--- config.mk ---
export PLATFORM = ihp-sg13g2
export DESIGN_NAME = imem_loader
export DESIGN_NICKNAME = d
export VERILOG_FILES = /design/src/rtl/imem_loader_pkg.sv /design/src/rtl/imem_loader_byte_packer.sv /design/src/rtl/imem_loader.sv
export SDC_FILE = /design/constraint.sdc
export NUM_CORES = 1
export LEC_CHECK = 0
export ABC_AREA = 1
export BUFFER_PORTS_ARGS = -buffer_cell sg13g2_buf_2
export CORE_MARGIN = 24
export CORE_UTILIZATION = 49
export DETAILED_ROUTE_END_ITERATION = 8
export PLACE_DENSITY = 0.71
export SLEW_MARGIN = 0
export SYNTH_ARGS = -nofsm -noshare
export SYNTH_HDL_FRONTEND = slang
export SYNTH_SLANG_ARGS = --single-unit
--- constraint.sdc ---
create_clock -name clk -period 2.65 [get_ports clk]
set_input_delay 0.53 -clock clk [delete_from_list [all_inputs] [get_ports clk]]
set_output_delay 0.53 -clock clk [all_outputs]
set_load 0.01 [all_outputs]
--- src/rtl/imem_loader_pkg.sv ---
// Shared types and stream-format constants for the instruction-memory loader.
package imem_loader_pkg;

  typedef enum logic [2:0] {
    ST_IDLE,
    ST_LEN_LO,
    ST_LEN_HI,
    ST_DATA,
    ST_DONE,
    ST_ERROR
  } state_t;

  localparam int unsigned LEN_BYTES  = 2;
  localparam int unsigned WORD_BYTES = 4;

endpackage

--- src/rtl/imem_loader_byte_packer.sv ---
// Packs accepted bytes into little-endian 32-bit words; o_word_valid pulses
// for one cycle, the cycle after lane 3 is accepted.
module byte_packer
  import imem_loader_pkg::*;
(
  input  logic                      clk,
  input  logic                      reset,
  input  logic                      i_clear,
  input  logic                      i_byte_en,
  input  logic [7:0]                i_byte,
  output logic                      o_word_valid,
  output logic [8*WORD_BYTES-1:0]   o_word
);

  logic [1:0]                    r_lane;
  logic [23:0]                   r_low;
  logic                          r_valid;
  logic [8*WORD_BYTES-1:0]       r_out;

  always_ff @(posedge clk) begin
    if (reset || i_clear) begin
      r_lane  <= '0;
      r_low   <= '0;
      r_valid <= 1'b0;
      r_out   <= '0;
    end else begin
      r_valid <= 1'b0;
      if (i_byte_en) begin
        r_lane <= r_lane + 2'd1;
        case (r_lane)
          2'd0: r_low[7:0]   <= i_byte;
          2'd1: r_low[15:8]  <= i_byte;
          2'd2: r_low[23:16] <= i_byte;
          default: begin
            // Separate output register keeps the word stable while lane 0 of the next word lands.
            r_out   <= {i_byte, r_low};
            r_valid <= 1'b1;
          end
        endcase
      end
    end
  end

  assign o_word_valid = r_valid;
  assign o_word       = r_out;

endmodule

--- src/rtl/imem_loader.sv ---
// Boot loader: parses a length-prefixed byte stream, writes packed words to
// sequential instruction-memory addresses and holds the CPU in reset until done.
module imem_loader
  import imem_loader_pkg::*;
#(
  parameter int unsigned                ADDR_WIDTH = 64,
  parameter logic [ADDR_WIDTH-1:0]      BASE_ADDR  = '0,
  parameter int unsigned                MAX_WORDS  = 256
) (
  input  logic                   clk,
  input  logic                   reset,
  input  logic                   start,
  input  logic                   in_valid,
  input  logic [7:0]             in_data,
  output logic                   in_ready,
  output logic                   imem_wr_en,
  output logic [ADDR_WIDTH-1:0]  imem_wr_addr,
  output logic [31:0]            imem_wr_data,
  output logic                   cpu_reset,
  output logic                   load_done,
  output logic                   load_error
);

  localparam logic [16:0] LP_MAX = 17'(MAX_WORDS);

  state_t                r_state, w_next;
  logic [15:0]           r_len;
  logic [15:0]           r_words;
  logic [ADDR_WIDTH-1:0] r_addr;

  logic        w_accept;
  logic        w_clear;
  logic        w_byte_en;
  logic        w_word_valid;
  logic [31:0] w_word;
  logic [15:0] w_len_n;
  logic        w_last;

  assign w_accept  = in_valid && in_ready;
  assign w_byte_en = w_accept && (r_state == ST_DATA);
  assign w_len_n   = {in_data, r_len[7:0]};
  assign w_last    = (r_words + 16'd1) == r_len;

  byte_packer u_packer (
    .clk          (clk),
    .reset        (reset),
    .i_clear      (w_clear),
    .i_byte_en    (w_byte_en),
    .i_byte       (in_data),
    .o_word_valid (w_word_valid),
    .o_word       (w_word)
  );

  always_ff @(posedge clk) begin
    if (reset) begin
      r_state <= ST_IDLE;
      r_len   <= '0;
      r_words <= '0;
      r_addr  <= BASE_ADDR;
    end else begin
      r_state <= w_next;
      if (w_clear) begin
        r_words <= '0;
        r_addr  <= BASE_ADDR;
      end else if (w_word_valid) begin
        r_words <= r_words + 16'd1;
        r_addr  <= r_addr + ADDR_WIDTH'(WORD_BYTES);
      end
      if (w_accept && r_state == ST_LEN_LO) r_len[7:0]  <= in_data;
      if (w_accept && r_state == ST_LEN_HI) r_len[15:8] <= in_data;
    end
  end

  always_comb begin
    w_next     = r_state;
    w_clear    = 1'b0;
    in_ready   = 1'b0;
    cpu_reset  = 1'b1;
    load_done  = 1'b0;
    load_error = 1'b0;
    case (r_state)
      ST_IDLE: begin
        if (start) begin
          w_next  = ST_LEN_LO;
          w_clear = 1'b1;
        end
      end
      ST_LEN_LO: begin
        in_ready = 1'b1;
        if (w_accept) w_next = ST_LEN_HI;
      end
      ST_LEN_HI: begin
        in_ready = 1'b1;
        if (w_accept) begin
          if (w_len_n == 16'd0)              w_next = ST_DONE;
          else if ({1'b0, w_len_n} > LP_MAX) w_next = ST_ERROR;
          else                               w_next = ST_DATA;
        end
      end
      ST_DATA: begin
        in_ready = 1'b1;
        if (w_word_valid && w_last) w_next = ST_DONE;
      end
      ST_DONE: begin
        load_done = 1'b1;
        cpu_reset = 1'b0;
        if (start) begin
          w_next  = ST_LEN_LO;
          w_clear = 1'b1;
        end
      end
      ST_ERROR: begin
        load_error = 1'b1;
        if (start) begin
          w_next  = ST_LEN_LO;
          w_clear = 1'b1;
        end
      end
      default: w_next = ST_IDLE;
    endcase
  end

  assign imem_wr_en   = w_word_valid;
  assign imem_wr_addr = r_addr;
  assign imem_wr_data = w_word;

endmodule
==> impl_metrics.toml, run 1 <==
[run]
maxCapViolations = 0

[power]
leakagePower_nw = 732
combinationalPowerShare_pct = 7.7
powerDensity_nw_per_um2 = 362
p_total_mw = 6.40
ir_drop_v = 0.00368
internal-power_mw = 5.25
switching_share_pct = 18.0
clockPowerShare_pct = 40.3
seqPwrFrac_pct = 52.0
power_switching_mw = 1.15

[floorplan]
num_rows = 44
core_um2 = 28100
n_tap_cell = 0
start_util_pct = 49.9
pin_count = 113
die_x_um = 217
die_area_um2 = 47200
die_h_um = 217

[detailed_routing]
vias = 6595
routedWlPerCell_um = 20.7
ant_nets = 0
route.metal3.wl_um = 11600
via_per_inst = 5.20
wl_metal2_um = 14200
wl_metal4_um = 423
drc = 0
wl_um = 26300
drtPass1Iterations = 4
drt_iter0_drc = 306

[sta]
tightestPinTransition_ps = 413
final.min_clock_period_ps = 2180
skew_ps = 18.4
finalCritPeriodShare_pct = 82.1
fin_ws_ps = 474
rsz0062_at_grt = "false"
report.final.setup_viol = 0
drv_fanout = 1
max-slew-margin-rel_pct = 83.5
max_freq_mhz = 459
slew_violations = 0
tns_ps = 0
hold_viol_final = 0

[setup_path]
path_class = "flop to flop"
crit_path_end_kind = "flop"
crit_arrival_ps = 2400
cpLargestDelayFamily = "simple AND/OR/NAND/NOR gates"
cpMostUsedCell = "nor2_2"
critPathSlowestCell = "dfrbpq_1"
worst-path-buf-inv = 3
required_ps = 2880
max_stage_delay_ps = 200
startpoint_type = "flop"
crit_fanout = 5
critical_path.cell_chain = "nand2_1 -> nor2b_1 -> nand2_2 -> inv_1 -> nand4_1 -> nand2b_1 -> nor2_2 -> inv_2 -> nor2_1 -> nand2_1 -> nor2_2 -> inv_2 -> nor2_1 -> and2_1 -> nand2_2 -> nor2_2 -> nand2b_1 -> a221oi_1"

[clock_tree]
cts_setup_buffers = 0
cts.sinks = 156
ctsResizeCount = 0
htreeDepth = 5
root_buffer = "buf_8"
ctsHoldBuffers = 0
cts_buffers = 49
clock_latency_ps = 380
cts_tree = "built"
clock_path_buffers = 3
clkSlewWorstSetupHoldPaths_ps = 30

[global_route]
grt_pass1_vias = 6769
top_usage_layer = "Metal2"
grt_usage_pct = 7.54
grt_max_degree = 17
use_metal2_pct = 18.8
grt_pass1_wl_um = 42300
grt_antenna_before_repair = 0
use_metal3_pct = 12.1
grtUsagemetal4_pct = 0
grt_overflow = 0

[run_status]
status = "finished, violations left"
violations = "fanout limit"

[placement]
dp_hpwl_um = 20800
placed_area_um2 = 16100
pre_cts_slack_ps = 510
dp_cells = 1215
routabilityCongestion = 0.516
port_buffers = 110

[finish]
num_antenna_cells = 0
fin_nets = 1278
final_cell_area_um2 = 17700
syn2layout_area_growth_pct = 26.0
fin_cells = 1268
drive_gt1_share_pct = 14.4

[synth]
synth_cells = 945
synth_top_area_share_pct = 54.5
syn_area_um2 = 14000
synth_cell_type_count = 31
synth.avg_cell_area_um2 = 14.8
synth_warnings = 1
synth_area_leaders = "dfrbpq_1 (55%), nand2_1 (7.3%), o21ai_1 (6.7%), inv_1 (6.1%), a21oi_1 (5.3%)"
ys_seq_area_share_pct = 54.5
ys_seq_elements = 156
synth_area_leader_cell = "dfrbpq_1"

[hold_path]
hp-class = "flop to flop"
-- cell usage after synthesis --
cell and count:
a21o_1 1, a21oi_1 82, a221oi_1 2, a22oi_1 1, and2_1 5, and3_1 4
and4_1 1, buf_1 40, buf_16 1, dfrbpq_1 156, inv_1 158, inv_2 3
nand2_1 141, nand2_2 9, nand2b_1 9, nand3_1 29, nand3b_1 1, nand4_1 12
nor2_1 77, nor2_2 5, nor2b_1 7, nor2b_2 3, nor3_1 59, nor3_2 3
nor4_1 15, o21ai_1 103, or4_1 1, tiehi 1, tielo 1, xnor2_1 14
xor2_1 1
-- kinds of logic (layout without fill, tap and decap cells) --
family,after synthesis,in the layout,synth area share [%]
and+or+nand+nor,381,381,22.8
buffers and inverters,202,369,8.68
AOI/OAI and AO/OA,189,189,12.3
DFF,156,156,54.5
xor gates and xnor gates,15,15,1.55
other,2,158,0.104
-- flip-flops by register name (all words and copies together), names as in the netlist --
register               count
u_packer.r_low            24
r_state                    3
imem_wr_addr              62
r_len                     16
r_words                   16
u_packer.o_word_valid      1
u_packer.o_word           32
u_packer.r_lane            2
-- path summary, 6_finish.rpt --
check	startpoint	end	slack, ps	depth (start not counted)
max	imem_wr_addr[2]$_SDFFE_PP0P_	imem_wr_addr[44]$_SDFFE_PP0P_	470	18
max reg2reg	imem_wr_addr[2]$_SDFFE_PP0P_	imem_wr_addr[44]$_SDFFE_PP0P_	470	18
min	u_packer.r_low[12]$_SDFFE_PP0P_	u_packer.o_word[12]$_SDFFE_PP0P_	290	2
min reg2reg	u_packer.r_low[12]$_SDFFE_PP0P_	u_packer.o_word[12]$_SDFFE_PP0P_	290	2
-- worst min-delay path, cell delays in order, from the launching register on --
cell	delay, ps
dfrbpq_1	170
nand2_1	40
o21ai_1	40
-- placed cells by master (no fill, tap or decap), types with 5 or more instances in the layout --
cell type and n:
inv_1 162, dfrbpq_1 156, tiehi 156, nand2_1 141, buf_2 110, o21ai_1 103
a21oi_1 82, nor2_1 77, nor3_1 59, buf_1 45, buf_8 33, nand3_1 29
buf_16 16, nor4_1 15, xnor2_1 14, nand4_1 12, nand2_2 9, nand2b_1 9
nor2b_1 7, and2_1 5, nor2_2 5
-- stage by stage --
stage | util [%] | hold WS [ps]
after floorplan | - | 266
after global placement | 57.4 | 277
after detailed placement | 57.4 | 277
after CTS | 62.9 | 287
after global routing | 62.9 | 297
final | 62.9 | 286
-- area by class of cell --
class / count / area [µm²]
flip-flops and latches: 156 / 7640
inverters: 161 / 882
clock buffers: 49 / 1500
fillers: 1525 / 10400
multi-input cells: 585 / 5150
clock inverters: 4 / 21.8
tie cells: 158 / 1150
repair buffers: 155 / 1320
-- power groups by stage --
stage	combinational [mW]	sequential (mW)	clock, mW
after detailed placement	0.491	3.36	0
final	0.491	3.33	2.58
after global placement	0.482	3.36	0
after floorplan	0.355	3.34	0
after global routing	0.561	3.33	2.72
after CTS	0.493	3.33	2.61
-- per-layer routing --
layer	up-vias	part of all wire (%)
Metal1	3646	-
Metal2	2865	54
Metal3	80	44
Metal4	4	1.6
Metal5	-	0.099
(Power assumes the default switching activity.)
==> run 2, diff against run 1 <==
Settings changed: ABC_AREA 1 to 0, PLACE_DENSITY 0.71 to 0.74.
Clock period 2.65 ns to 1.8 ns, I/O delays scaled along.
==> run 2 against run 1 <==
Sequential cell count unchanged; synthesized cell count fell by 16%; critical path type unchanged; the flow still finishes with violations (fanout limit); sequential power up 46%; maximum frequency increased by 29%; non-clock buffer count up 14; area after synthesis shrank 0.76%; core utilization is 1.2 points higher; clock skew fell by 13 ps; final cell count decreased by 12%.
==> impl_metrics.toml, run 2 <==
[power]
ir_drop_v = 0.0123
powerDensity_nw_per_um2 = 532
leakagePower_nw = 716
p_total_mw = 9.33

[synth]
synth-compound-area-share_pct = 6.03
synth.avg_cell_area_um2 = 17.6
synth_cells = 790
synth_warnings = 1
yosys.area_share.simple_pct = 20.7
synth_area_leader_cell = "dfrbpq_1"
synth_comb_area_leader = "simple AND/OR/NAND/NOR gates"
synth_cell_type_count = 34
synth_common_cells = "dfrbpq_1 (156), nand2_1 (87), nor2_1 (87), xor2_1 (55), inv_1 (51)"
ys_seq_area_share_pct = 54.9
synth_top_area_share_pct = 54.9
synth_xor_area_share_pct = 9.81
synth_most_common_cell = "dfrbpq_1"
synthMuxAreaShare_pct = 2.75
syn_area_um2 = 13900
synth_ff_type = "dfrbpq_1"
synth_area_leaders = "dfrbpq_1 (55%), xor2_1 (5.7%), nand2_1 (4.5%), nor2_1 (4.5%), xnor2_1 (4.1%)"
ys_seq_elements = 156

[sta]
final.min_clock_period_ps = 1690
fin_hold_ws_ps = 242
hold_viol_final = 0
tightestPinTransition_ps = 432
max_freq_mhz = 593
report.final.setup_viol = 0
slew_violations = 0
tns_ps = 0
rsz0062_at_grt = "false"
skew_ps = 5.40
drv_fanout = 1
finalCritPeriodShare_pct = 93.6
max-slew-margin-rel_pct = 82.8

[setup_path]
required_ps = 2050
crit_fanout = 7
crit_path_end_kind = "flop"
startpoint_type = "flop"
crit_arrival_ps = 1940
path_class = "flop to flop"

[finish]
fin_nets = 1123
final_cell_area_um2 = 17500
layout_common_cells = "dfrbpq_1 (156), tiehi (156), buf_2 (114)"
ff_latch_area_um2 = 7640
fillers = 1373
num_antenna_cells = 0
final_util_pct = 64.0
multi_input_area_um2 = 5480
drive_gt1_share_pct = 16.1
syn2layout_area_growth_pct = 26.0
largest_register_ffs = 62

[detailed_routing]
drt_iter0_drc = 269
wl_metal2_um = 13900
wl_um = 25700
via_per_inst = 5.33
drc = 0
wl_metal4_um = 461
routedWlPerCell_um = 23.1
vias = 5928
drtPass1Iterations = 4
route.metal3.wl_um = 11400
ant_nets = 0

[placement]
port_buffers = 110
routabilityCongestion = 0.550
dp_hpwl_um = 19400
placed_area_um2 = 15900

[clock_tree]
cts.sinks = 156
clkSlewWorstSetupHoldPaths_ps = 20
htreeDepth = 5
clock_latency_ps = 370
clock_path_buffers = 3
cts_buffers = 49
cts_tree = "built"
root_buffer = "buf_8"
ctsHoldBuffers = 0

[floorplan]
pin_count = 113
core_um2 = 27400
die_area_um2 = 46900
die_x_um = 217
n_tap_cell = 0
num_rows = 43
die_h_um = 217
start_util_pct = 50.8

[global_route]
grt_max_degree = 17
grt_pass1_vias = 6099
grt_usage_pct = 7.36
grt_pass1_wl_um = 40500
grt_antenna_before_repair = 0
grt_overflow = 0

[hold_path]
hp-class = "input pin to flop"

[run_status]
violations = "fanout limit"
status = "finished, violations left"

[run]
maxCapViolations = 0
==> run 2: changes by cell type in the layout (fill, tap and decap cells not counted), moves of 19 or more <==
cell,previous run,this run
a21oi_1,82,33
o21ai_1,103,12
inv_1,162,55
xnor2_1,14,39
xor2_1,1,55
a22oi_1,1,35
mux2_1,0,19
nor3_1,59,15
nand2_1,141,87
and2_1,5,28
==> run 2: final cells by class <==
| cell class | instances | area share [%] |
|---|---|---|
| tie cells | 158 | 6.54 |
| clock buffers | 49 | 8.58 |
| clock inverters | 4 | 0.124 |
| repair buffers | 169 | 8.30 |
| multi-input cells | 526 | 31.3 |
| inverters | 51 | 1.58 |
| flip-flops and latches | 156 | 43.6 |
==> run 2: path summary, 6_finish.rpt <==
check                                                startpoint                                to  slack (ps)  depth (start not counted)
worst max-delay path              imem_wr_addr[24]$_SDFFE_PP0P_     imem_wr_addr[63]$_SDFFE_PP0P_         110                          9
worst min-delay path                                 in_data[7]   u_packer.r_low[23]$_SDFFE_PP0P_         240                          3
worst max register to register    imem_wr_addr[24]$_SDFFE_PP0P_     imem_wr_addr[63]$_SDFFE_PP0P_         110                          9
worst min register to register  u_packer.r_low[17]$_SDFFE_PP0P_  u_packer.o_word[17]$_SDFFE_PP0P_         300                          2
==> run 2: what timing repair did <==
action | 4_1_cts | 5_1_grt
setup buffers | 2 | 6
resized for setup | 0 | 3
pin swaps | 2 | 6
endpoints found under the setup margin | 3 | 15
hold endpoints to repair | 0 | 0
==> run 2: worst max-delay path, stage by stage, from the launching register on <==
cell,delay [ps]
dfrbpq_1,250
nand4_1,220
nor4_1,190
nand4_1,150
buf_2,150
nor4_2,140
buf_2,150
nand4_1,140
xor2_1,130
nor2_2,50
==> run 2: per-stage QoR <==
step | std cells | worst slack, ps
final | 1113 | 114
after global routing | 1113 | 11.4
after detailed placement | 1052 | 3.10
after CTS | 1107 | 10.9
after global placement | 1052 | 18.7
after floorplan | 946 | 141
==> run 2: metal layers <==
layer | part of all wire (%) | GRT usage, % | vias to the layer above
Metal1 | - | - | 3232
Metal2 | 54 | 18.3 | 2611
Metal3 | 44 | 11.7 | 83
Metal4 | 1.8 | 0.195 | 2
Metal5 | 0.0078 | 0 | -
==> run 2: report_power, final <==
part	internal, mW	total [mW]	switching [mW]
sequential	4.80	4.85	0.0460
combinational	0.262	0.671	0.409
clock	2.64	3.81	1.17
==> run 2: kinds of logic (layout without fill, tap and decap cells) <==
kind of cell,Yosys count,after routing
buffers and inverters,106,273
muxes,20,20
AOI/OAI and AO/OA,84,84
other,2,158
and+or+nand+nor,328,328
xor gates and xnor gates,94,94
DFF,156,156
==> run 3, diff against run 2 <==
Settings changed: CORE_UTILIZATION 49 to 30, PLACE_DENSITY 0.74 to default, RECOVER_POWER from default to 50.
==> run 3 against run 2 <==
The run still ends with fanout limit unresolved; critical path depth unchanged; first-iteration DRC count decreased by 21%; total power increased by 0.14%; core utilization decreased by 26 points; sequential cell count unchanged; largest power group unchanged; register-to-register slack about the same; via count decreased by 0.22%; final cell count increased by 1.3%.
==> impl_metrics.toml, run 3 (synthesized netlist as in run 2, its figures left out) <==
[run_status]
status = "finished, violations left"
violations = "fanout limit"

[power]
switching_share_pct = 17.5
leakagePower_nw = 1820
ir_drop_v = 0.00628
internal-power_mw = 7.71
clockPowerShare_pct = 40.8
power_switching_mw = 1.63
seqPwrFrac_pct = 51.9
powerDensity_nw_per_um2 = 535
combinationalPowerShare_pct = 7.3

[detailed_routing]
ant_nets = 0
routedWlPerCell_um = 23.9
via_per_inst = 5.24
wl_um = 26900
vias = 5915
drc = 0
drt_iter0_drc = 213
drtPass1Iterations = 4

[floorplan]
die_h_um = 263
die_x_um = 263
die_area_um2 = 69400
n_tap_cell = 0
pin_count = 113
num_rows = 56
start_util_pct = 30.6
core_um2 = 45500

[sta]
drv_fanout = 1
hold_viol_final = 0
fin_ws_ps = 128
tightestPinTransition_ps = 459
final.min_clock_period_ps = 1670
finalCritPeriodShare_pct = 92.9
fin_hold_ws_ps = 239
slew_violations = 0
max-slew-margin-rel_pct = 81.7
skew_ps = 9.04
max_freq_mhz = 598
report.final.setup_viol = 0

[finish]
fin_cells = 1128
syn2layout_area_growth_pct = 25.5
fin_nets = 1138
final_common_cell = "buf_1"
layout_common_cells = "buf_1 (162), dfrbpq_1 (156), tiehi (156)"
drive_gt1_share_pct = 7.45
num_antenna_cells = 0
final_util_pct = 38.4
largest_register_ffs = 62

[run]
maxCapViolations = 0

[hold_path]
hold-path-endpoint = "u_packer.r_low[15]$_SDFFE_PP0P_"
hp-class = "input pin to flop"
min_path_cells = 3
hp-start = "in_data[7]"

[global_route]
grt_antenna_before_repair = 0
grt_usage_pct = 5.21
grt_pass1_wl_um = 42100
grt_pass1_vias = 6249
grt_overflow = 0
grt_max_degree = 17

[setup_path]
crit_path_end_kind = "flop"
path_class = "flop to flop"
crit_fanout = 7
reg2reg_depth = 9
startpoint_type = "flop"
r2r_slack_ps = 130
r2r_end = "imem_wr_addr[63]$_SDFFE_PP0P_"
r2r_start = "imem_wr_addr[27]$_SDFFE_PP0P_"
required_ps = 2040
crit_arrival_ps = 1920

[placement]
port_buffers = 110
dp_hpwl_um = 20900
pre_cts_slack_ps = 43.2
routabilityCongestion = 0.560
dp_cells = 1065

[clock_tree]
clock_latency_ps = 370
clkSlewWorstSetupHoldPaths_ps = 30
htreeDepth = 5
root_buffer = "buf_8"
cts_buffers = 49
clock_path_buffers = 3
cts_tree = "built"
cts.sinks = 156
## run 3: cell count changes in the layout (fill, tap and decap cells not counted), sizes merged
cell / delta
buf: +15
## run 3: repair_timing
action,4_1_cts,5_1_grt
resized for setup,0,3
setup buffers,0,10
endpoints found under the setup margin,0,24
hold buffers,0,0
## run 3: final cells by class
type / count / area [µm²]
clock buffers: 49 / 1500
clock inverters: 4 / 21.8
fillers: 2903 / 28100
inverters: 51 / 278
multi-input cells: 526 / 5490
flip-flops and latches: 156 / 7640
tie cells: 158 / 1150
repair buffers: 184 / 1390
## run 3: how the worst max path moves through the flow
| stage | start | to | slack, ps |
|---|---|---|---|
| after floorplan | u_packer.o_word_valid$_SDFF_PP0_ | imem_wr_addr[63]$_SDFFE_PP0P_ | 140 |
| after global placement | imem_wr_addr[9]$_SDFFE_PP0P_ | imem_wr_addr[63]$_SDFFE_PP0P_ | 110 |
| after global routing | imem_wr_addr[9]$_SDFFE_PP0P_ | imem_wr_addr[52]$_SDFFE_PP0P_ | -4 |
| after detailed placement | imem_wr_addr[9]$_SDFFE_PP0P_ | imem_wr_addr[63]$_SDFFE_PP0P_ | 40 |
| after CTS | imem_wr_addr[9]$_SDFFE_PP0P_ | imem_wr_addr[63]$_SDFFE_PP0P_ | 30 |
| final | imem_wr_addr[27]$_SDFFE_PP0P_ | imem_wr_addr[63]$_SDFFE_PP0P_ | 130 |
## run 3: power by group through the flow
stage | clock [mW] | sequential [mW] | combinational [mW]
CTS | 3.88 | 4.85 | 0.692
detailed placement | 0 | 4.89 | 0.687
global route | 4.06 | 4.85 | 0.770
floorplan | 0 | 4.86 | 0.509
global placement | 0 | 4.88 | 0.679
finish | 3.81 | 4.85 | 0.686
## run 3: worst max-delay path: stages, from the launching register on
cell and delay [ps]:
dfrbpq_1 200, nand4_1 210, nor4_1 190, nand4_1 200, buf_1 110, nor4_2 130
buf_2 150, nand4_1 170, xor2_1 140, nor2_2 50
## run 3: metal layers
metal / routed length [µm] / GRT usage, % / up-vias
Metal1: - / - / 3261
Metal2: 14000 / 12.5 / 2576
Metal3: 12400 / 8.70 / 76
Metal4: 541 / 0.0625 / 2
Metal5: 19 / 0 / -
## run 3: metrics by stage
| step | area, µm² | power (mW) | setup TNS, ps |
|---|---|---|---|
| after floorplan | 15000 | 5.37 | 0 |
| after global placement | 16000 | 5.56 | 0 |
| after detailed placement | 16000 | 5.57 | 0 |
| after CTS | 17500 | 9.41 | 0 |
| after global routing | 17500 | 9.68 | -3.97 |
| final | 17500 | 9.34 | 0 |
